### src/rtl/display_pkg.sv
// Shared types and polarity helpers for the seven-segment scan driver.
package display_pkg;

    typedef enum logic [1:0] {
        ST_IDLE,
        ST_BLANK,
        ST_ACTIVE
    } scan_state_t;

    localparam int POL_ACT_HIGH = 0;
    localparam int POL_ACT_LOW  = 1;

    // Level of an inactive line: high when the line is active-low.
    function automatic logic off_level(input int act_low);
        return act_low != POL_ACT_HIGH;
    endfunction

    function automatic logic off_seg(input int seg_act_low);
        return off_level(seg_act_low);
    endfunction

    function automatic logic off_sel(input int sel_act_low);
        return off_level(sel_act_low);
    endfunction

endpackage

### src/rtl/next_enabled.sv
// Cyclic priority search: lowest enabled index above cur, else lowest enabled overall.
module next_enabled #(
    parameter int DIGITS = 4,
    localparam int IW = $clog2(DIGITS)
) (
    input  logic [IW-1:0]     cur,
    input  logic [DIGITS-1:0] mask,
    output logic [IW-1:0]     nxt,
    output logic              wrap,
    output logic              any
);

    always_comb begin
        nxt  = '0;
        wrap = 1'b1;
        any  = |mask;
        for (int i = DIGITS - 1; i >= 0; i--) begin
            if (mask[i]) nxt = IW'(i);
        end
        for (int i = DIGITS - 1; i >= 0; i--) begin
            if (mask[i] && (i > int'(cur))) begin
                nxt  = IW'(i);
                wrap = 1'b0;
            end
        end
    end

endmodule

### src/rtl/scan_display_driver.sv
// Time-multiplexed seven-segment scanner with per-slot blanking and PWM dimming.
//  state     | meaning
//  ST_IDLE   | no digit enabled; outputs off, cur_digit held
//  ST_BLANK  | start of slot; all outputs off (anti-ghosting)
//  ST_ACTIVE | selected digit lit according to PWM duty
module scan_display_driver
    import display_pkg::*;
#(
    parameter int DIGITS      = 4,
    parameter int WIDTH       = 8,
    parameter int DWELL       = 50000,
    parameter int BLANK       = 500,
    parameter int BRIGHT_W    = 4,
    parameter int SEL_ACT_LOW = POL_ACT_LOW,
    parameter int SEG_ACT_LOW = POL_ACT_LOW
) (
    input  logic                       clk,
    input  logic                       rst,
    input  logic [DIGITS*WIDTH-1:0]    in_value,
    input  logic [DIGITS-1:0]          digit_en,
    input  logic [BRIGHT_W-1:0]        brightness,
    output logic [WIDTH-1:0]           seg_out,
    output logic [DIGITS-1:0]          sel_out,
    output logic [$clog2(DIGITS)-1:0]  cur_digit,
    output logic                       frame_start
);

    localparam int IW = $clog2(DIGITS);
    localparam int CW = $clog2(DWELL + 1);
    localparam logic [CW-1:0] LAST_CNT  = CW'(DWELL - 1);
    localparam logic [CW-1:0] BLANK_CNT = CW'(BLANK);
    localparam scan_state_t ST_FIRST = (BLANK == 0) ? ST_ACTIVE : ST_BLANK;
    localparam logic [WIDTH-1:0]  OFF_SEG = {WIDTH{off_seg(SEG_ACT_LOW)}};
    localparam logic [DIGITS-1:0] OFF_SEL = {DIGITS{off_sel(SEL_ACT_LOW)}};

    scan_state_t          state;
    logic [CW-1:0]        slot_cnt;
    logic [BRIGHT_W-1:0]  pwm_cnt;
    logic [IW-1:0]        cur_idx;
    logic [WIDTH-1:0]     seg_lat;
    logic [BRIGHT_W-1:0]  br_lat;
    logic                 fresh;
    logic                 frame_flag;

    logic [IW-1:0]        search_from;
    logic [IW-1:0]        nidx;
    logic                 nwrap;
    logic                 nany;

    logic                 start;
    logic [IW-1:0]        slot_idx;
    logic [WIDTH-1:0]     seg_eff;
    logic [BRIGHT_W-1:0]  br_eff;
    logic [DIGITS-1:0]    sel_hot;
    logic                 lit;

    // After reset or from IDLE the search starts past the top so it yields the lowest enabled digit.
    assign search_from = (fresh || state == ST_IDLE) ? IW'(DIGITS - 1) : cur_idx;

    next_enabled #(.DIGITS(DIGITS)) u_next (
        .cur  (search_from),
        .mask (digit_en),
        .nxt  (nidx),
        .wrap (nwrap),
        .any  (nany)
    );

    // On a slot's first cycle the live inputs are used directly, so the slot shows them without delay.
    always_comb begin
        start    = (state != ST_IDLE) && (slot_cnt == '0) && (!fresh || nany);
        slot_idx = fresh ? nidx : cur_idx;
        seg_eff  = start ? in_value[int'(slot_idx)*WIDTH +: WIDTH] : seg_lat;
        br_eff   = start ? brightness : br_lat;
        sel_hot  = '0;
        sel_hot[slot_idx] = 1'b1;
        lit = (state == ST_ACTIVE) && ((pwm_cnt < br_eff) || (&br_eff));
    end

    always_ff @(posedge clk) begin
        if (rst) begin
            state       <= ST_FIRST;
            slot_cnt    <= '0;
            pwm_cnt     <= '0;
            cur_idx     <= '0;
            seg_lat     <= '0;
            br_lat      <= '0;
            fresh       <= 1'b1;
            frame_flag  <= 1'b1;
            seg_out     <= OFF_SEG;
            sel_out     <= OFF_SEL;
            cur_digit   <= '0;
            frame_start <= 1'b0;
        end else begin
            seg_out     <= lit ? (seg_eff ^ OFF_SEG) : OFF_SEG;
            sel_out     <= lit ? (sel_hot ^ OFF_SEL) : OFF_SEL;
            cur_digit   <= slot_idx;
            frame_start <= start && frame_flag;
            fresh       <= 1'b0;

            if (start) begin
                seg_lat <= seg_eff;
                br_lat  <= br_eff;
                cur_idx <= slot_idx;
            end

            case (state)
                ST_IDLE: begin
                    if (nany) begin
                        state      <= ST_FIRST;
                        slot_cnt   <= '0;
                        pwm_cnt    <= '0;
                        cur_idx    <= nidx;
                        frame_flag <= 1'b1;
                    end
                end
                default: begin
                    if (fresh && !nany) begin
                        state <= ST_IDLE;
                    end else if (slot_cnt == LAST_CNT) begin
                        slot_cnt <= '0;
                        pwm_cnt  <= '0;
                        if (nany) begin
                            state      <= ST_FIRST;
                            cur_idx    <= nidx;
                            frame_flag <= nwrap;
                        end else begin
                            state <= ST_IDLE;
                        end
                    end else begin
                        slot_cnt <= slot_cnt + 1'b1;
                        if (state == ST_ACTIVE) begin
                            pwm_cnt <= pwm_cnt + 1'b1;
                        end else if (slot_cnt + 1'b1 == BLANK_CNT) begin
                            state <= ST_ACTIVE;
                        end
                    end
                end
            endcase
        end
    end

endmodule
### config.mk
export PLATFORM = ihp-sg13g2
export DESIGN_NAME = scan_display_driver
export DESIGN_NICKNAME = d
export VERILOG_FILES = /design/src/rtl/display_pkg.sv /design/src/rtl/next_enabled.sv /design/src/rtl/scan_display_driver.sv
export SDC_FILE = /design/constraint.sdc
export NUM_CORES = 1
export LEC_CHECK = 0
export BUFFER_PORTS_ARGS = -buffer_cell sg13g2_buf_2
export CAP_MARGIN = 5
export CORE_ASPECT_RATIO = 2
export CORE_UTILIZATION = 55
export CTS_CLUSTER_DIAMETER = 120
export DETAILED_ROUTE_END_ITERATION = 12
export PLACE_DENSITY = 0.77
export SETUP_SLACK_MARGIN = 0.05
export SYNTH_ARGS = -nofsm -noshare
export SYNTH_HDL_FRONTEND = slang
export SYNTH_HIERARCHICAL = 1
export SYNTH_SLANG_ARGS = --single-unit
### constraint.sdc
create_clock -name clk -period 3.35 [get_ports clk]
set_input_delay 0.67 -clock clk [delete_from_list [all_inputs] [get_ports clk]]
set_output_delay 0.67 -clock clk [all_outputs]
set_load 0.02 [all_outputs]
=== Word-level counts from Yosys, hierarchy flattened ===
Cells that the tools add are included.
W data, S select, Z words.

* Word-level logic and storage cells: 101
* Output and inout port bits: 15
* Input bits: 42
* Register bits after elaboration: 53

* Bitwise operators: 3
* Mux-type cells: 43
* Magnitude comparators: 6
* Shifts and indexed selects: 1
* Add/subtract/negate cells: 2
* Reductions and logical operators: 27
* Equal/unequal tests: 7

{| class="wikitable"
|+ Operators by type and width
! operator !! number
|-
| $mux W16 || 4
|-
| $mux W2 || 20
|-
| $shiftx A32 B6 Y8 || 1
|-
| $mux W4 || 6
|-
| $add A16 B1 Y16 const B || 1
|-
| $eq A16 B16 Y1 const B || 1
|-
| $eq A16 B9 Y1 const B || 1
|-
| $logic_not A16 Y1 || 1
|-
| $mux W1 || 11
|-
| $logic_and A1 B1 Y1 || 9
|-
| $mux W8 || 1
|-
| $not A8 Y8 || 1
|-
| $reduce_and A4 Y1 || 2
|-
| $reduce_and A3 Y1 || 2
|-
| $add A4 B1 Y4 const B || 1
|-
| $gt A2 B2 Y1 const A || 2
|-
| $lt A4 B4 Y1 || 1
|-
| $ne A2 B2 Y1 const B || 2
|-
| $ne A4 B2 Y1 const B || 1
|-
| $not A4 Y4 || 1
|-
| $reduce_bool A2 Y1 || 2
|-
| $reduce_bool A4 Y1 || 1
|-
| $reduce_or A4 Y1 || 1
|-
| $logic_or A1 B1 Y1 || 3
|-
| other kinds (12) || 13
|}

=== Depth between registers and ports, before layout ===
Gate-level depths: netlist (run 1).

* Depth after elaboration: 14
* Gate-level depth with buffers: 13
* Mapped depth without buffers: 11

=== Modules after synthesis ===
The synthesis (run 1) kept the hierarchy.

{| class="wikitable"
|+ By module, submodules not included
! module !! area each (µm²) !! cells each !! times used !! seq. area each (µm²)
|-
| scan_display_driver || 5381.2 || 302 || 1 || 2596.4
|-
| next_enabled || 176.0 || 19 || 1 || 0.0
|}

=== Least setup slack after synthesis (run 1) ===
OpenSTA, ideal clock, no wires.

* Path kind: input -> register
* From: input digit_en[1]
* To: register seg_out[5]
* Cell stages on the path: 9
* Library setup time: 0.123 ns
* Data required time: 3.227 ns
* Path buffers: 2
* Arrival: 1.849 ns
* Setup slack: 1.378 ns
* Path through: or4_1 > nor2b_2 > nor3_2 > and4_1 > buf_2 > mux2_1 > a221oi_1 > buf_4 > nand3b_1

* Word-level cells in the longest chain between the ends: 9
* Elaborated cells on any way between the ends: 20
* Those cells by class: order compare (1); shift (1); mux (8); bitwise (2); reduce/logical (8)

{| class="wikitable"
|+ Ends and longest elaborated chain
! element !! line !! source
|-
| start, declared || scan_display_driver.sv:20 || <nowiki>input logic [DIGITS-1:0] digit_en,</nowiki>
|-
| $mux W2 / $reduce_or A4 Y1 (equally long branches) || next_enabled.sv:18, next_enabled.sv:16 ||
|-
| $mux W2 / $logic_or A1 B1 Y1 (equally long branches) || next_enabled.sv:18, scan_display_driver.sv:70 ||
|-
| $mux W2 / $logic_and A1 B1 Y1 (equally long branches) || next_enabled.sv:21, scan_display_driver.sv:70 ||
|-
| $mux W2 / $mux W4 (equally long branches) || next_enabled.sv:21, scan_display_driver.sv:73 ||
|-
| $mux W2, or another cell as far along || next_enabled.sv:21 || <nowiki>if (mask[i] && (i > int'(cur))) begin</nowiki>
|-
| $mux W2 / $logic_or A1 B1 Y1 (equally long branches) || scan_display_driver.sv:71, scan_display_driver.sv:76 ||
|-
| $shiftx A32 B6 Y8 / $logic_and A1 B1 Y1 (equally long branches) || scan_display_driver.sv:72, scan_display_driver.sv:76 ||
|-
| $mux W8 / $not A1 Y1 (equally long branches) || -- ||
|-
| $not A8 Y8 (no line) / $reduce_or A2 Y1 (equally long branches) || -- ||
|-
| end signal, assigned || scan_display_driver.sv:94 || <nowiki>seg_out <= lit ? (seg_eff ^ OFF_SEG) : OFF_SEG;</nowiki>
|-
| end, declared || scan_display_driver.sv:22 || <nowiki>output logic [WIDTH-1:0] seg_out,</nowiki>
|}

Parallel ways exist; a longest one is shown, timed or not.
A chain may end at the register's enable or synchronous reset.

=== Final worst setup path (run 1) ===
* From: input digit_en[3]
* To: register seg_out[5]

* Elaborated cells on any way between the ends: 22
* Those cells by class: order compare (1); shift (1); mux (10); bitwise (2); reduce/logical (8)

{| class="wikitable"
|+ RTL lines
! element !! line !! source
|-
| $reduce_or A4 Y1 (*) || next_enabled.sv:16 || <nowiki>any = |mask;</nowiki>
|-
| named net nany || scan_display_driver.sv:48 || <nowiki>logic nany;</nowiki>
|-
| $logic_or A1 B1 Y1 (*) || scan_display_driver.sv:70 || <nowiki>start = (state != ST_IDLE) && (slot_cnt == '0) && (!fresh || nany);</nowiki>
|-
| $logic_and A1 B1 Y1 (*) || scan_display_driver.sv:70 ||
|-
| $mux W4 || scan_display_driver.sv:73 || <nowiki>br_eff = start ? brightness : br_lat;</nowiki>
|-
| $lt A4 B4 Y1 / $reduce_and A4 Y1 (equally long branches) || scan_display_driver.sv:76 || <nowiki>lit = (state == ST_ACTIVE) && ((pwm_cnt < br_eff) || (&br_eff));</nowiki>
|-
| $logic_or A1 B1 Y1 || scan_display_driver.sv:76 ||
|-
| $logic_and A1 B1 Y1 || scan_display_driver.sv:76 ||
|-
| $not A1 Y1 (no line) || -- ||
|-
| $reduce_or A2 Y1 (no line) || -- ||
|}

The timed path passes the listed nets; every way through them passes the cells marked *.

==> results.md, run 1 <==
- The run finished with clean final reports.
- The repair_antennas step left the layout with diodes totalling 0.
- After detailed routing, the number of vias per cell comes to 6.059.
- Of all nets on the critical path, the largest fanout is 8.
- The synthesized design contains 53 register bits.
- The post-layout worst setup margin is 1.071 ns.
- The max-fanout violation count was 0.
- In this run the cell area of the synthesized design comes to 5558 um2.
- VDD sags by at most 1882 uV.
- The smallest hold slack is 0.2921 ns.
- The clock sink count is 53.
- The total detailed-routing wirelength is 10910 um.
- The share of cells above drive strength 1 is 0.1705.
- The final count of hold timing violations was 0.
- The combinational fraction of design power is 0.191.
- Summed over all nets, the switching power comes to 301.2 uW.
- Setup violations remaining at the end of the flow were counted as 0.
- The clock insertion delay at the later pin of the skew report is 0.18 ns.
- The synthesized instance count is 321.
- The highest achievable clock rate is 438.7 MHz.
- The final weighted congestion in routability-driven placement is 0.4355.
- Headroom to the max-slew limit came out at 0.8387.
- Of the synthesized area, sequential elements account for 0.4672.
- TritonCTS built the clock tree.
- From bottom edge to top edge, the die measures 177.2 um.
- The final critical path time including I/O delays and setup is 2.279 ns.
- The detailed-route wire length per cell is 24.78 um.
- The I/O pin count is 57.
- The die footprint is 18790 um2.
- The top cell types in the final layout, fill and taps aside, are 56 x sg13g2_buf_2, 53 x sg13g2_dfrbpq_1, 53 x sg13g2_tiehi, 27 x sg13g2_nor2_1, 24 x sg13g2_a21oi_1.
- The category of the most critical setup path is in -> reg.
- The mean cell area of the mapped netlist is 17.31 um2.
- In the global route stage, overall resource usage came out at 0.08696.
- The area growth from synthesis to layout is 19.62%.
- The via count of the first global-routing pass was 2575.
- Before CTS, the worst setup slack after placement is 0.9123 ns.
- The number of buffers inserted during clock tree synthesis is 9.
- Of the total power, the share spent switching nets is 0.1941.
- The area share of the largest cell type after synthesis is 0.4672.
- The first detailed-routing pass took 4 iterations.
- The effective utilization at floorplan is 0.5632.
- The wire-length estimate of the detail-placed layout is 8888 um.
- The count of buffers added on input and output ports is 56.
- The actual slew at the worst max-slew pin is 0.4044 ns.
- The synthesized design spends more area on one cell type than any other, namely sg13g2_dfrbpq_1.
- Between clock sinks in the finished design, the worst skew comes to 0.002826 ns.
- The number of cells on the worst hold path is 1.
- The count of routing violations after the opening detailed-route iteration is 247.
- The required time of the critical path is 3.40 ns.
- Measured in cells, the most critical reg-to-reg path has a length of 12.
- The H-tree depth is 3.
- After routing, the total negative slack on setup checks comes to 0 ns.
- The count of standard-cell rows is 37.
- The detail route stage leaves a number of antenna-violating nets equal to 0.
- Post-CTS timing repair inserted 0 buffers for setup.
- After synthesis, the cell types taking the most area are sg13g2_dfrbpq_1 47%, sg13g2_mux2_1 5.6%, sg13g2_mux4_1 5.5%, sg13g2_a21oi_1 3.9%, sg13g2_nor2_1 3.5%.
- The tool flagged a number of max-cap violations equal to 0.
- No sink is reached through more buffers than the 2 on the longest clock path.
- Setup repair after global routing left no endpoint under its margin.
- The detailed-route DRC error count is 0.
- The global-route wire length before repair is 17400 um.
- The tapcell count is 0.
- The path class of the lowest-slack min-delay path is reg -> reg.
- The initial antenna violation count is 0.
- The cell area after placement is 6419 um2.
- The final design instance area without fill is 6648 um2.
- The die is 106.1 um wide.
- The final count of pins violating max slew is 0.
- The final worst-path cycle share is 0.6804.
- The startpoint type of the worst setup path is a primary input.
- Data arrives at the worst endpoint at 2.33 ns.
- The relative contribution of the clock network to total power is 0.225.
- The routed layout has 2666 vias.
- Yosys printed 4 warnings.
- The power per standard cell area is 233.3 nW/um2.
- The clock root buffer master is sg13g2_buf_8.
- Leaving out fill and tap cells, the most frequent cell in the layout is sg13g2_buf_2.
- After global routing the overflow that remains totals 0.
- Cell internal power was estimated by the tool at 1250 uW.
- The clock edge transition at the registers on the reported setup and hold paths is 0.03 ns.
- STA classifies the critical path endpoint as a flop.
- The hold buffer count at CTS is 0.
- At the end of the flow, the number of nets in the layout was 481.
- Summed over all cells, the static leakage comes to 0.2311 uW.
- The total area inside the core boundary comes to 9869 um2.
- The post-cts sizing count is 0.
- The distinct cell type count of the synthesized netlist is 35.
- Entering global routing, the biggest net connects 9 pins.
- Of the total power, registers draw 0.585.
[layer usage]
metal	vias to the layer above	track usage	wire length (um)	part of all wire
Metal2	1175	0.2713	6637	0.61
Metal4	0	0.005057	759	0.070
Metal3	101	0.09206	3508	0.32
Metal5	-	0	0	0
Metal1	1390	-	-	-
[synth_stat cells]
| cell type | count |
|---|---|
| sg13g2_dfrbpq_1 | 53 |
| sg13g2_nor2_1 | 27 |
| sg13g2_a21oi_1 | 24 |
| sg13g2_nor2b_1 | 21 |
| sg13g2_o21ai_1 | 19 |
| sg13g2_mux2_1 | 17 |
| sg13g2_nand2_1 | 14 |
| sg13g2_nand3b_1 | 13 |
| sg13g2_buf_1 | 12 |
| sg13g2_nand2b_1 | 11 |
| sg13g2_and2_1 | 10 |
| sg13g2_nand3_1 | 10 |
| sg13g2_nor3_1 | 10 |
| sg13g2_inv_1 | 9 |
| sg13g2_a22oi_1 | 8 |
| sg13g2_mux4_1 | 8 |
| sg13g2_nand4_1 | 8 |
| sg13g2_and4_1 | 6 |
| sg13g2_or2_1 | 5 |
| sg13g2_nor3_2 | 4 |
| sg13g2_nor4_1 | 4 |
| sg13g2_or4_1 | 4 |
| sg13g2_a21o_1 | 3 |
| sg13g2_and3_1 | 3 |
| sg13g2_xor2_1 | 3 |
| sg13g2_buf_4 | 2 |
| sg13g2_nor4_2 | 2 |
| sg13g2_or2_2 | 2 |
| sg13g2_or3_1 | 2 |
| sg13g2_xnor2_1 | 2 |
| sg13g2_a221oi_1 | 1 |
| sg13g2_buf_2 | 1 |
| sg13g2_nor2_2 | 1 |
| sg13g2_nor2b_2 | 1 |
| sg13g2_tiehi | 1 |
[sequential cells by signal, summed over array words and instances, names as in the netlist]
register     count
cur_idx          2
sel_out          4
fresh            1
cur_digit        2
slot_cnt        16
seg_out          8
frame_start      1
frame_flag       1
br_lat           4
pwm_cnt          4
seg_lat          8
state            2
[cell type report]
| type | count | area (um2) |
|---|---|---|
| multi-input cells | 243 | 2780 |
| fillers | 502 | 3221 |
| repair buffers | 70 | 609.6 |
| flip-flops and latches | 53 | 2596 |
| inverters | 9 | 48.99 |
| tie cells | 53 | 384.7 |
| clock inverters | 3 | 16.33 |
| clock buffers | 9 | 212.3 |
[critical path, cell delays in order]
cell and delay [ns]:
sg13g2_buf_2 0.08, sg13g2_or4_1 0.17, sg13g2_nor2b_2 0.11, sg13g2_nor3_2 0.16, sg13g2_and4_1 0.32, sg13g2_mux2_1 0.21, sg13g2_a221oi_1 0.27, sg13g2_buf_1 0.23
sg13g2_nand3b_1 0.11
[stage by stage]
step | util | power (uW) | instances
2_1_floorplan | - | 1146 | 373
3_3_place_gp | 0.6505 | 1202 | 428
3_5_place_dp | 0.6505 | 1207 | 428
4_1_cts | 0.6737 | 1560 | 440
5_1_grt | 0.6737 | 1614 | 440
6_report | 0.6737 | 1551 | 440
[cells by family (layout without fill, tap and decap cells)]
group	count (synthesis)	in the layout	share of synthesized area
muxes	25	25	0.1104
DFF	53	53	0.4672
and+or+nand+nor	158	158	0.2814
xor gates and xnor gates	5	5	0.01306
buffers and inverters	24	91	0.03134
AOI/OAI and AO/OA	55	55	0.09528
other	1	53	0.001306
[power by group through the flow]
stage | logic [uW] | registers, uW | clock network [uW]
5_1_grt | 322 | 910 | 382
3_5_place_dp | 292 | 915 | 0
6_report | 296 | 907 | 349
2_1_floorplan | 236 | 910 | 0
3_3_place_gp | 288 | 914 | 0
4_1_cts | 294 | 907 | 360
[final timing paths]
| kind | start | end | slack [ns] |
|---|---|---|---|
| worst max-delay path | digit_en[3] | seg_out[5] | 1.07 |
| worst min-delay path | frame_flag | frame_start | 0.29 |
| worst max register to register | state[0] | seg_out[7] | 1.13 |
| worst min register to register | frame_flag | frame_start | 0.29 |
(Power assumes the default switching activity.)
==> run 2, diff against run 1 <==
clock period = 2.21 ns   (was 3.35 ns; I/O delays follow)
==> results.md, run 2 (synthesis results as in run 1) <==
- For this design the ratio of total power to cell area is 352.1 nW/um2.
- Dividing the detail-routed wire length by the instance count gives 24.47 um.
- In this run the number of H-tree levels came out at 3.
- The register share of total power is 0.582.
- The vias per cell is 6.058.
- The final core area utilization is 0.6792.
- The via count of the first global-routing pass is 2513.
- The most repeated library cell on the critical path is sg13g2_a21oi_1.
- Clock-pin slew was measured on the worst setup and hold paths at 0.03 ns.
- Summing all flip-flop and latch instances after layout gives 2596 um2.
- The largest net degree at the start of global routing is 9.
- During tapcell insertion the tool placed 0 well taps.
- The final layout contains routed wiring with a total length of 10940 um.
- For the final routed database, the setup TNS stands at 0 ns.
- The leading cell type in the layout, fill and taps excluded is sg13g2_buf_2.
- The run finished with clean final reports.
- In the final layout, the share of cells above drive strength 1 is 0.1723.
- The initial utilization of the core area, before any placement, comes to 0.5632.
- TritonCTS built the clock tree.
- Summing all non-filler instances in the final layout gives an area of 6702 um2.
- The flip-flop count of the largest register after layout is 16.
- For this design, the slowest cell found on the critical path is sg13g2_mux4_1.
- For the final database, setup skew stands at 0.004515 ns.
- The worst hold path belongs to the class reg -> reg.
- OpenSTA, run right after detailed placement, puts the worst setup slack at 0.2051 ns.
- The relative max-transition margin is 0.8413.
- The maximum net fanout on the critical path is 7.
- Of the total power, the share spent switching nets is 0.1948.
- In this design, the stage delay of the slowest critical-path cell is 0.33 ns.
- The antenna diode count is 0.
- The cell-internal power is 1900 uW.
- STA puts the critical path data required time at 2.27 ns.
- The top cell types in the final layout, fill and taps aside, are 57 x sg13g2_buf_2, 53 x sg13g2_dfrbpq_1, 53 x sg13g2_tiehi, 27 x sg13g2_nor2_1, 24 x sg13g2_a21oi_1.
- The static leakage is 0.2293 uW.
- The highest achievable clock rate is 506.8 MHz.
- At the end of the flow, the number of nets in the layout was 488.
- The category of the most critical setup path is reg -> reg.
- Among cell families on the critical path, the largest total delay comes from multiplexers.
- The max-fanout violation count was 0.
- The post-route total power is 2360 uW.
- In this run the vertical extent of the chip is 177.2 um.
- The register with the most flip-flops is slot_cnt.
- The detail route stage leaves a number of antenna-violating nets equal to 0.
- The relative contribution of the clock network to total power is 0.224.
- For this run, design rule violations remaining after detail routing come to 0.
- The arrival time at the worst endpoint is 2.04 ns.
- The number of filler instances in the final layout is 501.
- Dividing the final minimum period by the clock period gives 0.8929.
- After clock tree synthesis, the flow added hold-fix buffers numbering 0.
- The remaining global-route overflow is 0.
- The clock sink count is 53.
- The final count of hold timing violations is 0.
- From synthesis to final layout, the design area changed by 20.60%.
- The number of buffer cells added on primary ports is 56.
- The first global-routing pass estimated 17110 um of wire.
- The I/O pin count is 57.
- The die footprint is 18790 um2.
- Max-cap violations in this run came to 0.
- In the global route stage, overall resource usage came out at 0.08478.
- The floorplan step defined a core boundary enclosing 9869 um2.
- The initial antenna violation count is 0.
- The half-perimeter wire length after placement is 9001 um.
- The share of total power dissipated in combinational logic is 0.193.
- Setup repair after global routing left no endpoint under its margin.
- The number of buffers and inverters on the critical path is 0.
- The number of clock buffers added by TritonCTS is 9.
- Subtracting the final worst setup slack from the clock period gives 1.973 ns.
- The critical path goes through nor2_2 -> nor2_1 -> nand2b_1 -> a21oi_1 -> a21oi_1 -> a21oi_1 -> mux2_1 -> mux4_1 -> mux2_1 -> nand2_1 -> or2_2.
- STA classifies the critical path endpoint as a flop.
- At the pin with the least slew margin, the transition time is 0.3979 ns.
- The cell area after placement is 6472 um2.
- The count of routing violations after the opening detailed-route iteration is 195.
- The count of standard-cell rows is 37.
- STA classifies the critical path startpoint as a flop.
- Clock tree synthesis selected as its root buffer the cell sg13g2_buf_8.
- Detailed routing inserted a total of 2708 vias.
- Setup violations remaining at the end of the flow were counted as 0.
- After clock tree synthesis, the setup repair step added 0 buffers.
- The later pin in the worst-skew pair is clocked with a latency of 0.18 ns.
- The largest registers in the layout are slot_cnt: 16 flops, seg_lat: 8 flops, seg_out: 8 flops.
- The first-pass detailed-route iteration total is 4.
- The total area of multi-input combinational cells is 2781 um2.
- The worst voltage drop across the vdd grid is 2386 uV.
- The buffer depth of the longest clock path is 2.
- The horizontal die dimension is 106.1 um.
- Summed over all nets, the switching power comes to 459.7 uW.
- Routability-driven placement finished with a final weighted congestion of 0.4429.
- The final count of pins violating max slew came to 0.
- The post-layout worst setup margin is 0.2367 ns.
run 2: changes by cell type in the layout (fill, tap and decap cells not counted):
cell	delta
sg13g2_buf_1	+6
sg13g2_mux2_2	+1
sg13g2_buf_2	+1
sg13g2_mux2_1	-1
run 2: what timing repair did:
| action | CTS | global route |
|---|---|---|
| setup endpoints to repair | 0 | 2 |
| endpoints found under the hold margin | 0 | 0 |
| gates resized for setup | 0 | 1 |
run 2: cell type report:
class                   count  share of cell area
multi-input cells         243              0.4150
flip-flops and latches     53              0.3874
repair buffers             77             0.09881
tie cells                  53             0.05739
clock buffers               9             0.03167
inverters                   9            0.007309
clock inverters             3            0.002436
run 2: metal layers:
| layer | up-vias | track usage | routed length [um] |
|---|---|---|---|
| Metal4 | 0 | 0.001517 | 588 |
| Metal2 | 1201 | 0.2700 | 6888 |
| Metal3 | 106 | 0.08810 | 3460 |
| Metal5 | - | 0 | 0 |
| Metal1 | 1401 | - | - |
run 2: path summary, 6_finish.rpt:
path | from | to | slack (ns) | depth (start not counted)
worst max-delay path | state[0] | seg_out[7] | 0.24 | 11
worst min-delay path | frame_flag | frame_start | 0.30 | 1
worst max register to register | state[0] | seg_out[7] | 0.24 | 11
worst min register to register | frame_flag | frame_start | 0.30 | 1
run 2: worst reg2reg max path, stage delays in order, from the launching register on:
cell and delay (ns):
sg13g2_dfrbpq_1 0.24, sg13g2_nor2_2 0.07, sg13g2_nor2_1 0.13, sg13g2_nand2b_1 0.22, sg13g2_a21oi_1 0.12, sg13g2_a21oi_1 0.05, sg13g2_a21oi_1 0.13, sg13g2_mux2_1 0.32
sg13g2_mux4_1 0.33, sg13g2_mux2_1 0.14, sg13g2_nand2_1 0.04, sg13g2_or2_2 0.09
run 2: stage by stage:
stage | std cells | hold WS, ns
after CTS | 447 | 0.3026
after detailed placement | 435 | 0.2896
after floorplan | 373 | 0.2618
after global placement | 435 | 0.2772
final | 447 | 0.3028
after global routing | 447 | 0.3185
run 2: power by group through the flow:
stage / clock (uW) / sequential [uW] / combinational [uW]
2_1_floorplan: 0 / 1380 / 358
3_3_place_gp: 0 / 1380 / 445
6_report: 529 / 1370 / 456
3_5_place_dp: 0 / 1390 / 452
4_1_cts: 542 / 1370 / 454
5_1_grt: 573 / 1380 / 498
==> run 3, diff against run 2 <==
clock period = 2.25 ns   (was 2.21 ns; I/O delays follow)
==> results.md, run 3 (synthesis results as in run 1) <==
- The area growth from synthesis to layout is 20.54%.
- The most repeated library cell on the critical path is sg13g2_a21oi_1.
- The total detailed-routing wirelength is 10760 um.
- Dividing the detail-routed wire length by the instance count gives 24.12 um.
- The launching point of the worst reg2reg path is state[0].
- At the pin with the least slew margin, the transition time is 0.3866 ns.
- The count of routing violations after the opening detailed-route iteration is 177.
- For the worst-skew pair, the clock arrives at the later sink with an insertion delay of 0.18 ns.
- Of the available clock period, the critical path in the final layout requires 0.8827.
- The flow inserted 0 tap cells.
- The number of placed instances, taps included is 434.
- At the end of the flow, the number of nets in the layout was 487.
- The register with the most flip-flops is slot_cnt.
- Derived from the worst setup path, the maximum achievable clock frequency is 503.5 MHz.
- Data arrives at the worst endpoint at 2.04 ns.
- The placeable core region is 9869 um2.
- The buffer depth of the longest clock path is 2.
- For this design the ratio of total power to cell area is 347.4 nW/um2.
- The slowest cell on the critical path is sg13g2_mux4_1.
- In the final layout, the share of cells above drive strength 1 is 0.1771.
- The horizontal die dimension is 106.1 um.
- The vias per cell is 5.930.
- The largest net degree at the start of global routing is 9.
- The largest single stage delay on the critical path is 0.26 ns.
- The element type at the critical path end is a flop.
- The post-cts sizing count is 0.
- The total track usage is 0.08328.
- The number of buffers inserted during clock tree synthesis is 9.
- The clock edge transition at the registers on the reported setup and hold paths is 0.03 ns.
- The remaining global-route overflow is 0.
- The max-fanout violation count was 0.
- The die footprint is 18790 um2.
- The detailed-route DRC error count is 0.
- Along the worst path, the maximum fanout reaches 8.
- The count of non-filler cells in the finished layout is 446.
- The final count of pins violating max slew is 0.
- Detailed routing inserted a total of 2645 vias.
- The setup TNS is 0 ns.
- The flow ran to the end, and the final reports show no timing, DRC or antenna violations.
- The clock period could shrink to 1.986 ns.
- The critical path goes through nor2_2 -> nor2_1 -> nand2b_1 -> a21oi_1 -> a21oi_1 -> a21oi_1 -> mux2_2 -> buf_2 -> mux4_1 -> mux2_1 -> nor2b_1.
- The post-route total power is 2327 uW.
- The first-pass detailed-route iteration total is 4.
- Setup violations remaining at the end of the flow were counted as 0.
- The destination of the critical timing path is seg_lat[6].
- The I/O pin count is 57.
- The most critical setup path has its startpoint at state[0].
- Clock skew on the completed layout was measured at 0.004590 ns.
- The number of filler instances in the final layout is 481.
- The floorplan step set the die height to 177.2 um.
- The final count of hold timing violations is 0.
- The critical path is of the reg -> reg type.
- Counting cells, the worst reg-to-reg path comes to 11.
- The final weighted congestion in routability-driven placement is 0.4461.
- Setup repair after global routing left no endpoint under its margin.
- The antenna diode count is 0.
- In this run the post-CTS setup repair buffer count came out at 0.
- The number of buffer cells added on primary ports is 56.
- The required time of the critical path is 2.30 ns.
- The register with the most flip-flops in the layout has 16 of them.
- The clock sink count is 53.
- The minimum setup slack among reg-to-reg paths is 0.26 ns.
- The post-detailed-route count of antenna-violating nets is 0.
- Max-cap violations in this run came to 0.
- The largest registers in the layout are slot_cnt: 16 flops, seg_lat: 8 flops, seg_out: 8 flops.
- The leading cell type in the layout, fill and taps excluded is sg13g2_buf_2.
- In the layout the commonest cells are 58 x sg13g2_buf_2, 53 x sg13g2_dfrbpq_1, 53 x sg13g2_tiehi, 27 x sg13g2_nor2_1, 24 x sg13g2_a21oi_1.
- The clock root buffer master is sg13g2_buf_8.
- In this run the tightest slew margin relative to its limit is 0.8458.
- The worst setup path is launched from a flop.
- For this design, the CTS-stage hold fixing added 0 buffers.
- The H-tree depth is 3.
- The count of standard-cell rows is 37.
- For this configuration, the core starts out at a cell density of 0.5632.
- The initial antenna violation count is 0.
- Detailed placement ended at an HPWL of 8766 um.
- The via count of the first global-routing pass is 2485.
- The first global-routing pass estimated 16830 um of wire.
- In this run the critical register-to-register path is captured at seg_lat[6].
- TritonCTS built the clock tree.
- The worst hold path belongs to the class reg -> reg.
- The worst voltage drop across the vdd grid is 3512 uV.
- The analysis attributes to cell leakage a power of 0.2348 uW.
run 3: critical path: cells and delay by family, from the launching register on:
family	cells	cell delay [ns]
buffers and inverters	1	0.17
muxes	3	0.64
and+or+nand+nor	4	0.51
AOI/OAI and AO/OA	3	0.30
DFF	1	0.23
run 3: per-stage QoR:
stage          utilization  hold slack (ns)  cell area (um2)  worst slack, ns
6_report            0.6788           0.2926             6699           0.2639
5_1_grt             0.6788           0.3186             6699          0.05732
4_1_cts             0.6784           0.3015             6695           0.1773
3_5_place_dp        0.6553           0.2831             6467           0.1919
3_3_place_gp        0.6553           0.2841             6467           0.2326
2_1_floorplan            -           0.2618             5935           0.3988
run 3: power breakdown:
part	internal, uW	switching, uW
Clock	299	235
Sequential	1320	25.7
Combinational	246	200
run 3: cell type report:
class	instances	area (um2)	area share
clock buffer	9	212.3	0.03169
clock inverter	3	16.33	0.002438
inverter	9	48.99	0.007313
multi-input combinational	243	2783	0.4155
sequential	53	2596	0.3876
tie	53	384.7	0.05742
timing repair buffer	76	656.8	0.09805
run 3: worst min path at each step:
| stage | cells after the start | slack (ns) | from | to |
|---|---|---|---|---|
| floorplan | 1 | 0.26 | frame_flag | frame_start |
| global placement | 1 | 0.28 | frame_flag | frame_start |
| detailed placement | 1 | 0.28 | frame_flag | frame_start |
| CTS | 1 | 0.30 | frame_flag | frame_start |
| global route | 1 | 0.32 | frame_flag | frame_start |
| finish | 1 | 0.29 | frame_flag | frame_start |
run 3: metal layers:
layer | routed length, um | global-route usage
Metal5 | 0 | 0
Metal4 | 543 | 0.0002528
Metal3 | 3448 | 0.08929
Metal2 | 6764 | 0.2630
